<file path="config.mk">
export PLATFORM = asap7
export DESIGN_NAME = vga_text_renderer
export DESIGN_NICKNAME = d
export VERILOG_FILES = /design/src/rtl/vga_text_renderer.sv
export SDC_FILE = /design/constraint.sdc
export NUM_CORES = 1
export LEC_CHECK = 0
export BUFFER_PORTS_ARGS = -buffer_cell BUFx2_ASAP7_75t_R
export CORE_MARGIN = 2.5
export CORE_UTILIZATION = 23
export CORNER = TC
export CTS_BUF_LIST = BUFx16f_ASAP7_75t_R
export DETAILED_ROUTE_END_ITERATION = 16
export HOLD_SLACK_MARGIN = 5.0
export MAX_ROUTING_LAYER = M5
export RECOVER_POWER = 50
export REMOVE_ABC_BUFFERS = 1
export SLEW_MARGIN = 20
export SYNTH_ARGS = -nofsm -noshare
export SYNTH_HDL_FRONTEND = slang
export SYNTH_SLANG_ARGS = --single-unit
</file>
<file path="constraint.sdc">
# times in ps, capacitances in fF
create_clock -name clk_i -period 620 [get_ports clk_i]
set_input_delay 93 -clock clk_i [delete_from_list [all_inputs] [get_ports clk_i]]
set_output_delay 93 -clock clk_i [all_outputs]
set_load 2 [all_outputs]
</file>
<file path="src/rtl/vga_text_renderer.sv">
`default_nettype none
// ============================================================================
// Module      : vga_text_renderer
// Description : Character-cell text renderer. Maps pixel coordinates to screen
//               buffer and tile ROM reads, adds a blinking block cursor and
//               emits registered RGB444 with sync/blank delayed 3 cycles.
// Revision    : 1.0 - initial release
// ============================================================================
module vga_text_renderer #(
    parameter int          H_TILES       = 80,
    parameter int          V_TILES       = 30,
    parameter int          WORDS_PER_ROW = 20,
    parameter int          ADDR_WIDTH    = 10,
    parameter int          DATA_WIDTH    = 28,
    parameter int          SINGLE_DATA   = 7,
    parameter logic [11:0] FG_COLOR      = 12'hFFF,
    parameter logic [11:0] BG_COLOR      = 12'h000,
    parameter logic        SYNC_ACTIVE   = 1'b0,
    parameter int          BLINK_FRAMES  = 30
) (
    input  logic                   clk_i,
    input  logic                   rstn_i,
    input  logic [9:0]             hpos_i,
    input  logic [9:0]             vpos_i,
    input  logic                   video_on_i,
    input  logic                   hsync_i,
    input  logic                   vsync_i,
    output logic [ADDR_WIDTH-1:0]  buf_addr_o,
    input  logic [DATA_WIDTH-1:0]  buf_data_i,
    output logic [10:0]            tile_addr_o,
    input  logic [7:0]             tile_data_i,
    input  logic                   cursor_en_i,
    input  logic [11:0]            cursor_pos_i,
    output logic [11:0]            rgb_o,
    output logic                   hsync_o,
    output logic                   vsync_o,
    output logic                   video_on_o
);

    localparam int                 C_CNT_W    = (BLINK_FRAMES > 1) ? $clog2(BLINK_FRAMES) : 1;
    localparam logic [C_CNT_W-1:0] C_CNT_LAST = C_CNT_W'(BLINK_FRAMES - 1);
    localparam logic               C_SYNC_OFF = ~SYNC_ACTIVE;

    // Stage 0: tile coordinates and buffer address
    logic [6:0]  w_htile;
    logic [4:0]  w_vtile;
    logic [11:0] w_tile_idx;
    logic        w_unused;

    assign w_htile    = hpos_i[9:3];
    assign w_vtile    = vpos_i[8:4];
    assign w_unused   = vpos_i[9];
    assign w_tile_idx = 12'(w_vtile) * 12'(H_TILES) + 12'(w_htile);
    assign buf_addr_o = video_on_i
                      ? (ADDR_WIDTH'(w_vtile) * ADDR_WIDTH'(WORDS_PER_ROW) + ADDR_WIDTH'(w_htile[6:2]))
                      : '0;

    logic [1:0]  r1_sel;
    logic [3:0]  r1_row;
    logic [2:0]  r1_col;
    logic [11:0] r1_idx;
    logic        r1_von;
    logic        r1_hs;
    logic        r1_vs;

    logic [2:0]  r2_col;
    logic        r2_hit;
    logic        r2_von;
    logic        r2_hs;
    logic        r2_vs;

    logic               r_vs_prev;
    logic [C_CNT_W-1:0] r_blink_cnt;
    logic               r_phase;

    // Stage 1: unpack character, sel 0 sits in the low bits of the word
    logic [SINGLE_DATA-1:0] w_char;
    logic                   w_hit;

    assign w_char      = buf_data_i[r1_sel*SINGLE_DATA +: SINGLE_DATA];
    assign tile_addr_o = {w_char, r1_row};
    assign w_hit       = cursor_en_i && r1_von && (r1_idx == cursor_pos_i);

    // Stage 2: pixel select, bit 7 is the leftmost pixel of the tile row
    logic w_bit;
    logic w_pix;
    logic w_vs_edge;

    assign w_bit     = tile_data_i[3'd7 - r2_col];
    assign w_pix     = w_bit ^ (r2_hit & r_phase);
    assign w_vs_edge = (vsync_i == SYNC_ACTIVE) && (r_vs_prev != SYNC_ACTIVE);

    always_ff @(posedge clk_i) begin
        if (!rstn_i) begin
            r1_sel      <= '0;
            r1_row      <= '0;
            r1_col      <= '0;
            r1_idx      <= '0;
            r1_von      <= 1'b0;
            r1_hs       <= C_SYNC_OFF;
            r1_vs       <= C_SYNC_OFF;
            r2_col      <= '0;
            r2_hit      <= 1'b0;
            r2_von      <= 1'b0;
            r2_hs       <= C_SYNC_OFF;
            r2_vs       <= C_SYNC_OFF;
            rgb_o       <= '0;
            hsync_o     <= C_SYNC_OFF;
            vsync_o     <= C_SYNC_OFF;
            video_on_o  <= 1'b0;
            r_vs_prev   <= C_SYNC_OFF;
            r_blink_cnt <= '0;
            r_phase     <= 1'b0;
        end else begin
            r1_sel      <= w_htile[1:0];
            r1_row      <= vpos_i[3:0];
            r1_col      <= hpos_i[2:0];
            r1_idx      <= w_tile_idx;
            r1_von      <= video_on_i;
            r1_hs       <= hsync_i;
            r1_vs       <= vsync_i;
            r2_col      <= r1_col;
            r2_hit      <= w_hit;
            r2_von      <= r1_von;
            r2_hs       <= r1_hs;
            r2_vs       <= r1_vs;
            rgb_o       <= r2_von ? (w_pix ? FG_COLOR : BG_COLOR) : 12'h000;
            hsync_o     <= r2_hs;
            vsync_o     <= r2_vs;
            video_on_o  <= r2_von;
            r_vs_prev   <= vsync_i;
            // Count frames on entry into vsync; toggle the cursor each half-period
            if (w_vs_edge) begin
                if (r_blink_cnt == C_CNT_LAST) begin
                    r_blink_cnt <= '0;
                    r_phase     <= ~r_phase;
                end else begin
                    r_blink_cnt <= r_blink_cnt + 1'b1;
                end
            end
        end
    end

endmodule
`default_nettype wire

</file>
Word-level counts from Yosys, hierarchy flattened. Cells that the tools add are included.

Reduce and logical (&&, ||, !) cells: 5. Bitwise gates (word level): 4. Muxes and demuxes: 5. Eq/ne operators: 2. $lt $le $gt $ge: 1. $add $sub $neg: 4. Shifts and indexed selects: 1. Multipliers: 3.

Operators by type and width (count): variable part select 28 x 6 -> 7 bit (1); multiplier 5 x 3 -> 8 bit, second input constant (2); adder 12 x 7 -> 12 bit (1); equality test 12 bit (1); two-way mux 12 bit (1); adder 10 x 5 -> 10 bit (1); two-way mux 10 bit (1); adder 5 x 1 -> 5 bit, second input constant (1); equality test 5 bit, second input constant (1); multiplier 2 x 3 -> 5 bit, second input constant (1); two-way mux 5 bit (1); less-than comparator 3 x 4 -> 1 bit, second input constant (1); AND reduction 2 bit (2); binary-select mux 1 bit (select 3 bit) (1); logical AND 1 bit (3); subtractor 3 bit, first input constant (1); NOT 1 bit (2); bitwise AND 1 bit (1); two-way mux 1 bit (1); XOR 1 bit (1).

Flip-flop bits (word level): 52. Input port bits: 74.

Depth between registers and ports, before layout. Gate-level depths: netlist (run 1).

Depth in word-level cells: 5. Mapped depth: 8. Depth with buffers taken out: 8.

Least setup slack after synthesis (run 1). OpenSTA, ideal clock, no wires.

Kind: input-to-output. Start point: in vpos_i[6]. End point: out buf_addr_o[9]. Stages: 7. Path buffers: 0. Required time: 527.0 ps. Path slack: 157.2 ps. Data arrival time: 369.8 ps. Cell sequence: AND2x2 FAx1 OR2x2 AOI211x1 OA31x2 AO21x1 AND3x1.

Longest elaborated chain between the ends: 3.

Ends and longest elaborated chain: start, declared (line 24) `input logic [9:0] vpos_i,`; multiplier 5 x 3 -> 8 bit (line 55) `? (ADDR_WIDTH'(w_vtile) * ADDR_WIDTH'(WORDS_PER_ROW) + ADDR_WIDTH'(w_htile[6:2]))`; adder 10 x 5 -> 10 bit (line 55); two-way mux 10 bit (line 55); end, declared (line 28) `output logic [ADDR_WIDTH-1:0] buf_addr_o,`.

No other way between the ends.

Worst setup path after layout (run 1).
Start point: in vpos_i[6]. End point: out buf_addr_o[8].

Same word-level chain as after synthesis.

==> results of run 1 <==
## cell type report
type	instances	share of cell area, %
inverter	43	4.46
timing repair buffer	108	18.7
clock inverter	3	0.450
tap	84	5.81
multi-input combinational	157	39.8
clock buffer	5	3.81
sequential	39	27.0
## worst max path at each step
stage,endpoint,cells past startpoint,start
final,buf_addr_o[8],9,vpos_i[6]
after detailed placement,buf_addr_o[8],9,vpos_i[6]
after global placement,buf_addr_o[8],9,vpos_i[6]
after floorplan,buf_addr_o[9],7,vpos_i[6]
after global routing,buf_addr_o[9],9,vpos_i[6]
after CTS,buf_addr_o[8],9,vpos_i[6]
## sequential cells by signal, summed over array words and instances, names as in the netlist, 3 cells and up
register and cells:
r_blink_cnt 5, r1_row 4, r1_idx 11, r1_col 3
r2_col 3
## through the flow
stage	utilization (%)	std cells	hold WS, ps
6_report	32.0	439	45.7
5_1_grt	32.0	439	47.1
4_1_cts	32.0	439	45.9
3_5_place_dp	30.7	431	46.0
3_3_place_gp	30.7	431	46.1
2_1_floorplan	-	239	45.1
## per-layer routing
layer	share of wire, %	global-route usage [%]	vias up
M1	-	-	996
M3	43	6.81	134
M7	0	-	-
M5	12	2.78	0
M4	11	1.94	68
M2	34	6.58	1180
M6	0	-	0
## cells in the final DEF, fill, tap and decap left out
cell / synthesis / final
AND2x2: 37 / 37
OR3x1: 2 / 2
AOI211x1: 1 / 1
NAND2x1: 20 / 20
AO21x1: 9 / 9
OA211x2: 17 / 17
XNOR2x2: 2 / 2
OA21x2: 9 / 9
AND4x1: 3 / 3
AO221x1: 1 / 1
BUFx2: 20 / 108
NAND3x1: 1 / 1
OR2x2: 6 / 6
AND3x1: 6 / 6
AO22x1: 1 / 1
BUFx16f: 0 / 5
OR4x1: 4 / 4
INVx2: 1 / 2
INVx1: 42 / 43
OAI21x1: 5 / 5
XNOR2x1: 1 / 1
NOR2x1: 9 / 9
OA31x2: 1 / 1
INVx3: 0 / 1
DFFHQNx1: 39 / 39
XOR2x2: 8 / 8
MAJx2: 1 / 1
AOI21x1: 4 / 4
OA22x2: 2 / 2
NOR3x1: 2 / 2
FAx1: 4 / 4
AOI22x1: 1 / 1
## power by group through the flow
stage	Combinational [W]	Sequential (W)	Clock [W]
finish	0.0000500	0.0000833	0.0000874
global route	0.0000531	0.0000836	0.0000906
CTS	0.0000509	0.0000833	0.0000887
detailed placement	0.0000506	0.0000850	0
global placement	0.0000504	0.0000849	0
floorplan	0.0000325	0.0000845	0
## cells by family (layout without fill, tap and decap cells)
group | after synthesis | in the layout | synth area share (%)
buffers and inverters | 63 | 159 | 10.6
DFF | 39 | 39 | 36.1
and+or+nand+nor | 90 | 90 | 26.0
xor gates and xnor gates | 11 | 11 | 5.65
adders and majority gates | 5 | 5 | 3.01
AOI/OAI and AO/OA | 51 | 51 | 18.6
## worst max-delay path: cells and delay by family
family / cells / cell delay [ps]
simple gates: 4 / 145
fa+ha+maj: 1 / 119
buf+inv: 2 / 49
compound gates: 2 / 39
==> results.toml, run 1 <==
[placement]
finalWeightedCongestion = 0.590
portBuffers = 108
placed_cell_area_um2 = 40.4
dp_slack_ps = 80.7
hpwl_um = 742

[global_routing]
grt_usage_pct = 4.77
grt_overflow_total = 0
grt_start_max_net_pins = 29
grt_pass1_wl_um = 1280
grt_pass1_vias = 2328

[synthesis]
synthTopCellsByCount = "42 x INVx1, 39 x DFFHQNx1, 37 x AND2x2, 20 x BUFx2, 20 x NAND2x1"
synthArstFlopShare_pct = 0
synth_area_leader_cell = "DFFHQNx1"
yosysTopAreaCellShare_pct = 36.1
yosysSeqAreaShare_pct = 36.1
yosysMostFrequentCell = "INVx1"
yosys-top-cells-area = "DFFHQNx1 36%, AND2x2 10%, OA211x2 6.3%"
yosysWarnings = 1
synth.ff_latch_count = 39
netlist_area_um2 = 31.5
syn_inst = 259
syn_area_per_cell_um2 = 0.122
ys.flop_type = "DFFHQNx1"
ys_types = 30

[sta]
fin_ws_ps = 80.9
finalSetupViolCount = 0
worst_slew_pin_slew_ps = 179
rsz0062_at_grt = "no"
max_slew_margin_pct = 44.1
slew_violations = 0
timing.setup.tns_ps = 0
fin_crit_ps = 539
hold_viol = 0
clock.fmax_mhz = 1860
fin_skew_ps = 2.52
finalCritPeriodShare_pct = 86.9

[routing]
dr.first_iter.drc_count = 40
vias_per_cell = 5.42
drt_pre_antenna_iters = 3
wl_per_cell_um = 1.93
routed-via-count = 2378
ant_nets = 0
wl_m2_um = 288
dr_wl_m4_um = 96
wl_um = 847
m3_length_um = 360
drc = 0

[min_path]
worstHoldPathCells = 1
hold_end = "hsync_o"
worstHoldStart = "r2_hs"
hp-class = "reg -> reg"

[floorplanning]
core_area_um2 = 132
num_io_pins = 110
num_rows = 42
die_y_um = 16.7
die_w_um = 16.7
start_util_pct = 23.9
die_area_um2 = 279

[power]
switching_share_pct = 24.9
power.net_switching_w = 0.0000550
p_int_w = 0.000166
p_leak_nw = 34.5
power_frac_comb_pct = 22.7
power_frac_seq_pct = 37.7
fin_total_pwr_w = 0.000221
vdd_drop_max_uv = 1590
power.density_mw_per_mm2 = 5240
pwr-share-clk_pct = 39.6

[cts]
tritoncts = "built"
clk_latency_ps = 40
path_clk_slew_ps = 10
cts_root_buffer = "BUFx16f"
numCtsBuffers = 5
htreeDepth = 2
cts.path.max_buffers = 2
cts_setup_buffers = 0
post_cts_resized = 0
holdBufCountCts = 0
cts.sink_count = 39

[setup_path]
r2r_end = "r2_hit"
r2r-start = "r1_idx[1]"
cp.arrival_ps = 446
cp-end-kind = "primary output"
cp_common_cell = "BUFx2"
critPathMaxStageDelay_ps = 119
crit_fanout = 6
critical_path_class = "in -> out"
cp-start-kind = "input pin"
critPathRequiredTime_ps = 527
path_cells = "BUFx2 > AND2x2 > FAx1 > OR2x2 > AOI211x1 > NOR3x1 > OR4x1 > AOI21x1 > BUFx2"
r2r_slack_ps = 347
ff2ff_path_depth = 4
crit_slowest_cell = "FAx1"

[finish]
finalNetCount = 432
diodes = 0
fill_cells = 633
multi_input_comb_area_um2 = 16.8
regArea_um2 = 11.4
drive_gt1_share_pct = 56.1
areaGrowthSynthToFinish_pct = 33.8
design_area_um2 = 42.1

[flow_run]
maxCapViolCount = 0

[run_status]
status = "complete, no violations"
No activity file was read; power rests on OpenSTA's default activity.
==> run 2, diff against run 1 <==
--- a/config.mk
+++ b/config.mk
@@ -5,14 +5,15 @@
 export SDC_FILE = /design/constraint.sdc
 export NUM_CORES = 1
 export LEC_CHECK = 0
-export BUFFER_PORTS_ARGS = -buffer_cell BUFx2_ASAP7_75t_R
+export BUFFER_PORTS_ARGS = -buffer_cell BUFx4_ASAP7_75t_R
 export CORE_MARGIN = 2.5
-export CORE_UTILIZATION = 23
+export CORE_UTILIZATION = 45
 export CORNER = TC
 export CTS_BUF_LIST = BUFx16f_ASAP7_75t_R
 export DETAILED_ROUTE_END_ITERATION = 16
 export HOLD_SLACK_MARGIN = 5.0
 export MAX_ROUTING_LAYER = M5
+export PLACE_DENSITY = 0.76
 export RECOVER_POWER = 50
 export REMOVE_ABC_BUFFERS = 1
 export SLEW_MARGIN = 20
==> run 2 against run 1 <==
Global-route usage up 2.2 points. Via count down 0.29%. Critical path type unchanged. Cell count down 5.2%. Clock-buffer cell count up 2. Largest cell class unchanged. Highest routed layer unchanged. Flip-flop and latch count unchanged. Clock power up 25%. Core utilization up 35 points. Non-clock buffer count up 1. Total power up 13%.
==> results.toml, run 2 (synthesized netlist as in run 1, its figures left out) <==
[sta]
rsz0062_at_grt = "no"
finalCritPeriodShare_pct = 84.8
max_slew_margin_pct = 43.8
fin_crit_ps = 526
hold_viol = 0
worst_slew_pin_slew_ps = 180
clock.fmax_mhz = 1900
finalSetupViolCount = 0
timing.setup.tns_ps = 0
fin_ws_ps = 94.2
slew_violations = 0
fin_skew_ps = 2.34

[setup_path]
crit_fanout = 6
cp.arrival_ps = 433
ff2ff_path_depth = 4
critPathRequiredTime_ps = 527
cp-start-kind = "input pin"
cp-end-kind = "primary output"
critical_path_class = "in -> out"

[min_path]
worstHoldPathCells = 1
hp-class = "reg -> reg"

[routing]
wl_um = 789
dr.first_iter.drc_count = 40
routed-via-count = 2371
ant_nets = 0
vias_per_cell = 5.70
drc = 0
wl_per_cell_um = 1.90
drt_pre_antenna_iters = 2

[power]
fin_total_pwr_w = 0.000250
power.density_mw_per_mm2 = 5530
p_leak_nw = 41.8
vdd_drop_max_uv = 2050

[finish]
top_regs = "r1_idx: 11 flops, r_blink_cnt: 5 flops, r1_row: 4 flops"
layout_commonest_cell = "BUFx4"
layout_common_cells = "107 x BUFx4, 43 x INVx1, 39 x DFFHQNx1"
design_area_um2 = 45.2
largest_reg_flops = 11
utilization_pct = 67.0
regMostFlops = "r1_idx"
areaGrowthSynthToFinish_pct = 43.4
finalNetCount = 433
diodes = 0
drive_gt1_share_pct = 56.2

[cts]
htreeDepth = 2
cts.path.max_buffers = 2
tritoncts = "built"
cts.sink_count = 39
numCtsBuffers = 5
path_clk_slew_ps = 11
cts_root_buffer = "BUFx16f"
clk_latency_ps = 40
cts_setup_buffers = 0
holdBufCountCts = 0
post_cts_resized = 0

[flow_run]
maxCapViolCount = 0

[floorplanning]
die_area_um2 = 179
num_io_pins = 110
num_rows = 30
start_util_pct = 46.8
core_area_um2 = 67.4
die_y_um = 13.4
die_w_um = 13.4

[placement]
finalWeightedCongestion = 0.567
dp_slack_ps = 97.7
placed_cell_area_um2 = 42.9
portBuffers = 108
hpwl_um = 695

[global_routing]
grt_start_max_net_pins = 29
grt_pass1_wl_um = 1220
grt_overflow_total = 0
grt_pass1_vias = 2413
grt_usage_pct = 7.01

[run_status]
status = "complete, no violations"
run 2: cell types whose count changed in the layout (fill, tap and decap cells not counted), sizes merged:
cell / delta
BUF: +3
INV: -2
run 2: final cells by class:
| cell class | count | area, um^2 |
|---|---|---|
| fillers | 364 | 22.2 |
| inverters | 43 | 1.88 |
| well taps | 60 | 1.75 |
| repair buffers | 109 | 11.1 |
| flip-flops and latches | 39 | 11.4 |
| multi-input cells | 157 | 16.8 |
| clock inverters | 1 | 0.0583 |
| clock buffers | 7 | 2.25 |
run 2: critical path, cell delays in order:
cell and delay [ps]:
BUFx4 28, AND2x2 25, FAx1 83, BUFx3 41, OR2x2 25, AOI211x1 25
NOR3x1 21, OR4x1 46, AOI21x1 14, BUFx4 27
run 2: metal layers:
| layer | wire length, um | part of all wire (%) | GRT usage [%] | vias to the layer above |
|---|---|---|---|---|
| M1 | - | - | - | 998 |
| M2 | 259 | 33 | 9.57 | 1165 |
| M3 | 327 | 41 | 9.76 | 142 |
| M4 | 106 | 13 | 3.31 | 66 |
| M5 | 95 | 12 | 4.07 | 0 |
| M6 | 0 | 0 | - | 0 |
| M7 | 0 | 0 | - | - |
run 2: final timing paths:
check / start / end / slack, ps
worst max-delay path: vpos_i[6] / buf_addr_o[8] / 94
worst min-delay path: r1_hs / r2_hs / 46
worst max register to register: r1_idx[1] / r2_hit / 351
worst min register to register: r1_hs / r2_hs / 46
run 2: stage by stage:
stage,instances,hold slack [ps]
2_1_floorplan,239,45.1
3_3_place_gp,408,46.0
3_5_place_dp,408,46.3
4_1_cts,416,46.0
5_1_grt,416,48.1
6_report,416,46.0
run 2: power by group:
part	internal [W]	total, W	switching, W
combinational	0.0000363	0.0000574	0.0000211
sequential	0.0000799	0.0000832	0.00000339
clock	0.0000779	0.000109	0.0000310
total	0.000194	0.000250	0.0000554
==> run 3, diff against run 2 <==
--- a/config.mk
+++ b/config.mk
@@ -7,13 +7,13 @@
 export LEC_CHECK = 0
 export BUFFER_PORTS_ARGS = -buffer_cell BUFx4_ASAP7_75t_R
 export CORE_MARGIN = 2.5
-export CORE_UTILIZATION = 45
+export CORE_UTILIZATION = 44
 export CORNER = TC
 export CTS_BUF_LIST = BUFx16f_ASAP7_75t_R
 export DETAILED_ROUTE_END_ITERATION = 16
 export HOLD_SLACK_MARGIN = 5.0
 export MAX_ROUTING_LAYER = M5
-export PLACE_DENSITY = 0.76
+export PLACE_DENSITY = 0.78
 export RECOVER_POWER = 50
 export REMOVE_ABC_BUFFERS = 1
 export SLEW_MARGIN = 20
==> constraint.sdc (replaced) <==
# times in ps, capacitances in fF
create_clock -name clk_i -period 433 [get_ports clk_i]
set_input_delay 64.95 -clock clk_i [delete_from_list [all_inputs] [get_ports clk_i]]
set_output_delay 64.95 -clock clk_i [all_outputs]
set_load 2 [all_outputs]
==> run 3 against run 2 <==
Flip-flop and latch count did not move. Wire length increased by 2.3%. Total power rose by 31%. Worst setup slack worse by 83 ps. Sequential power is 43% higher. Critical path type unchanged.
==> results.toml, run 3 (synthesized netlist as in run 1, its figures left out) <==
[cts]
post_cts_resized = 0
cts_root_buffer = "BUFx16f"
tritoncts = "built"
htreeDepth = 2
numCtsBuffers = 5
clk_latency_ps = 40
path_clk_slew_ps = 10
cts.path.max_buffers = 2
cts.sink_count = 39

[global_routing]
grt_pass1_wl_um = 1230
grt_usage_pct = 7.08
grt_start_max_net_pins = 29
grt_overflow_total = 0
grt_pass1_vias = 2438

[sta]
max_slew_margin_pct = 49.0
timing.setup.tns_ps = 0
finalSetupViolCount = 0
clock.fmax_mhz = 2370
fin_crit_ps = 421
rsz0062_at_grt = "no"
slew_violations = 0
fin_skew_ps = 2.36
finalCritPeriodShare_pct = 97.3
worst_slew_pin_slew_ps = 163
hold_viol = 0

[finish]
regMostFlops = "r1_idx"
drive_gt1_share_pct = 56.9
fin_cells = 424
finalNetCount = 441
diodes = 0
largest_reg_flops = 11
design_area_um2 = 45.3
utilization_pct = 66.9
layout_commonest_cell = "BUFx4"
areaGrowthSynthToFinish_pct = 43.9
layout_common_cells = "107 x BUFx4, 44 x INVx1, 39 x DFFHQNx1"
top_regs = "r1_idx: 11 flops, r_blink_cnt: 5 flops, r1_row: 4 flops"

[routing]
routed-via-count = 2401
vias_per_cell = 5.66
wl_per_cell_um = 1.90
drc = 0
dr.first_iter.drc_count = 56
wl_um = 807
ant_nets = 0
drt_pre_antenna_iters = 4

[power]
p_int_w = 0.000250
power.density_mw_per_mm2 = 7230
pwr-share-clk_pct = 37.8
p_leak_nw = 41.7
power_frac_seq_pct = 36.4
power.net_switching_w = 0.0000779
vdd_drop_max_uv = 2390
power_frac_comb_pct = 25.8
switching_share_pct = 23.8

[floorplanning]
num_rows = 30
core_area_um2 = 67.8
die_w_um = 13.5
die_y_um = 13.5
die_area_um2 = 181
start_util_pct = 46.5
num_io_pins = 110

[setup_path]
critPathRequiredTime_ps = 368
critical_path_class = "in -> out"
cp-end-kind = "primary output"
cp-start-kind = "input pin"
cp.arrival_ps = 356
path_buf_inv = 3
path_delay_family = "adder cells"
crit_slowest_cell = "FAx1"
crit_fanout = 6
path_cells = "BUFx4 > AND2x2 > FAx1 > BUFx3 > NOR2x1 > FAx1 > XOR2x2 > XNOR2x2 > AND2x2 > BUFx4"
critPathMaxStageDelay_ps = 58

[min_path]
hp-class = "reg -> reg"

[placement]
finalWeightedCongestion = 0.562
hpwl_um = 715
placed_cell_area_um2 = 43.4
portBuffers = 108
place_inst = 414

[run_status]
status = "complete, no violations"

[flow_run]
maxCapViolCount = 0
## run 3: area by class of cell
class | instances | area, um^2
Clock buffer | 5 | 1.60
Fill cell | 368 | 22.5
Tap cell | 60 | 1.75
Clock inverter | 3 | 0.190
Inverter | 43 | 1.88
Timing Repair Buffer | 117 | 11.8
Multi-Input combinational cell | 157 | 16.8
Sequential cell | 39 | 11.4
## run 3: routing by layer
metal / global-route usage [%] / vias to the layer above / wire length [um]
M2: 8.68 / 1170 / 241
M5: 5.78 / 0 / 142
M6: - / 0 / 0
M1: - / 1013 / -
M3: 9.51 / 142 / 323
M7: - / - / 0
M4: 3.32 / 76 / 100
## run 3: power by group through the flow
stage               Sequential [W]  Combinational [W]  Clock, W
floorplan                 0.000121          0.0000465         0
global placement          0.000121          0.0000839         0
detailed placement        0.000122          0.0000845         0
CTS                       0.000119          0.0000854  0.000125
global route              0.000120          0.0000887  0.000129
finish                    0.000119          0.0000846  0.000124
## run 3: final timing paths
kind         startpoint       endpoint  slack [ps]  cells after the start
max           vpos_i[6]  buf_addr_o[7]          12                     10
min               r2_vs        vsync_o          46                      1
max reg2reg   r1_idx[1]         r2_hit         149                      5
min reg2reg       r2_vs        vsync_o          46                      1
## run 3: what timing repair did
action | CTS | global route
setup endpoints to repair | 4 | 3
setup buffers | 1 | 1
pin swaps | 1 | 1
hold buffers | 0 | 0
## run 3: worst register-to-register path: stages (launching register included)
cell and delay [ps]:
DFFHQNx1 117, BUFx3 48, OA22x2 23, OA211x2 26, AND4x1 28, AND4x1 31
## run 3: stage by stage
step	setup WS (ps)	total power (W)	hold slack (ps)
3_5_place_dp	-44.6	0.000206	46.2
2_1_floorplan	26.3	0.000168	45.1
3_3_place_gp	-38.1	0.000205	45.8
4_1_cts	4.91	0.000330	46.3
5_1_grt	1.68	0.000337	47.6
6_report	11.7	0.000328	46.0
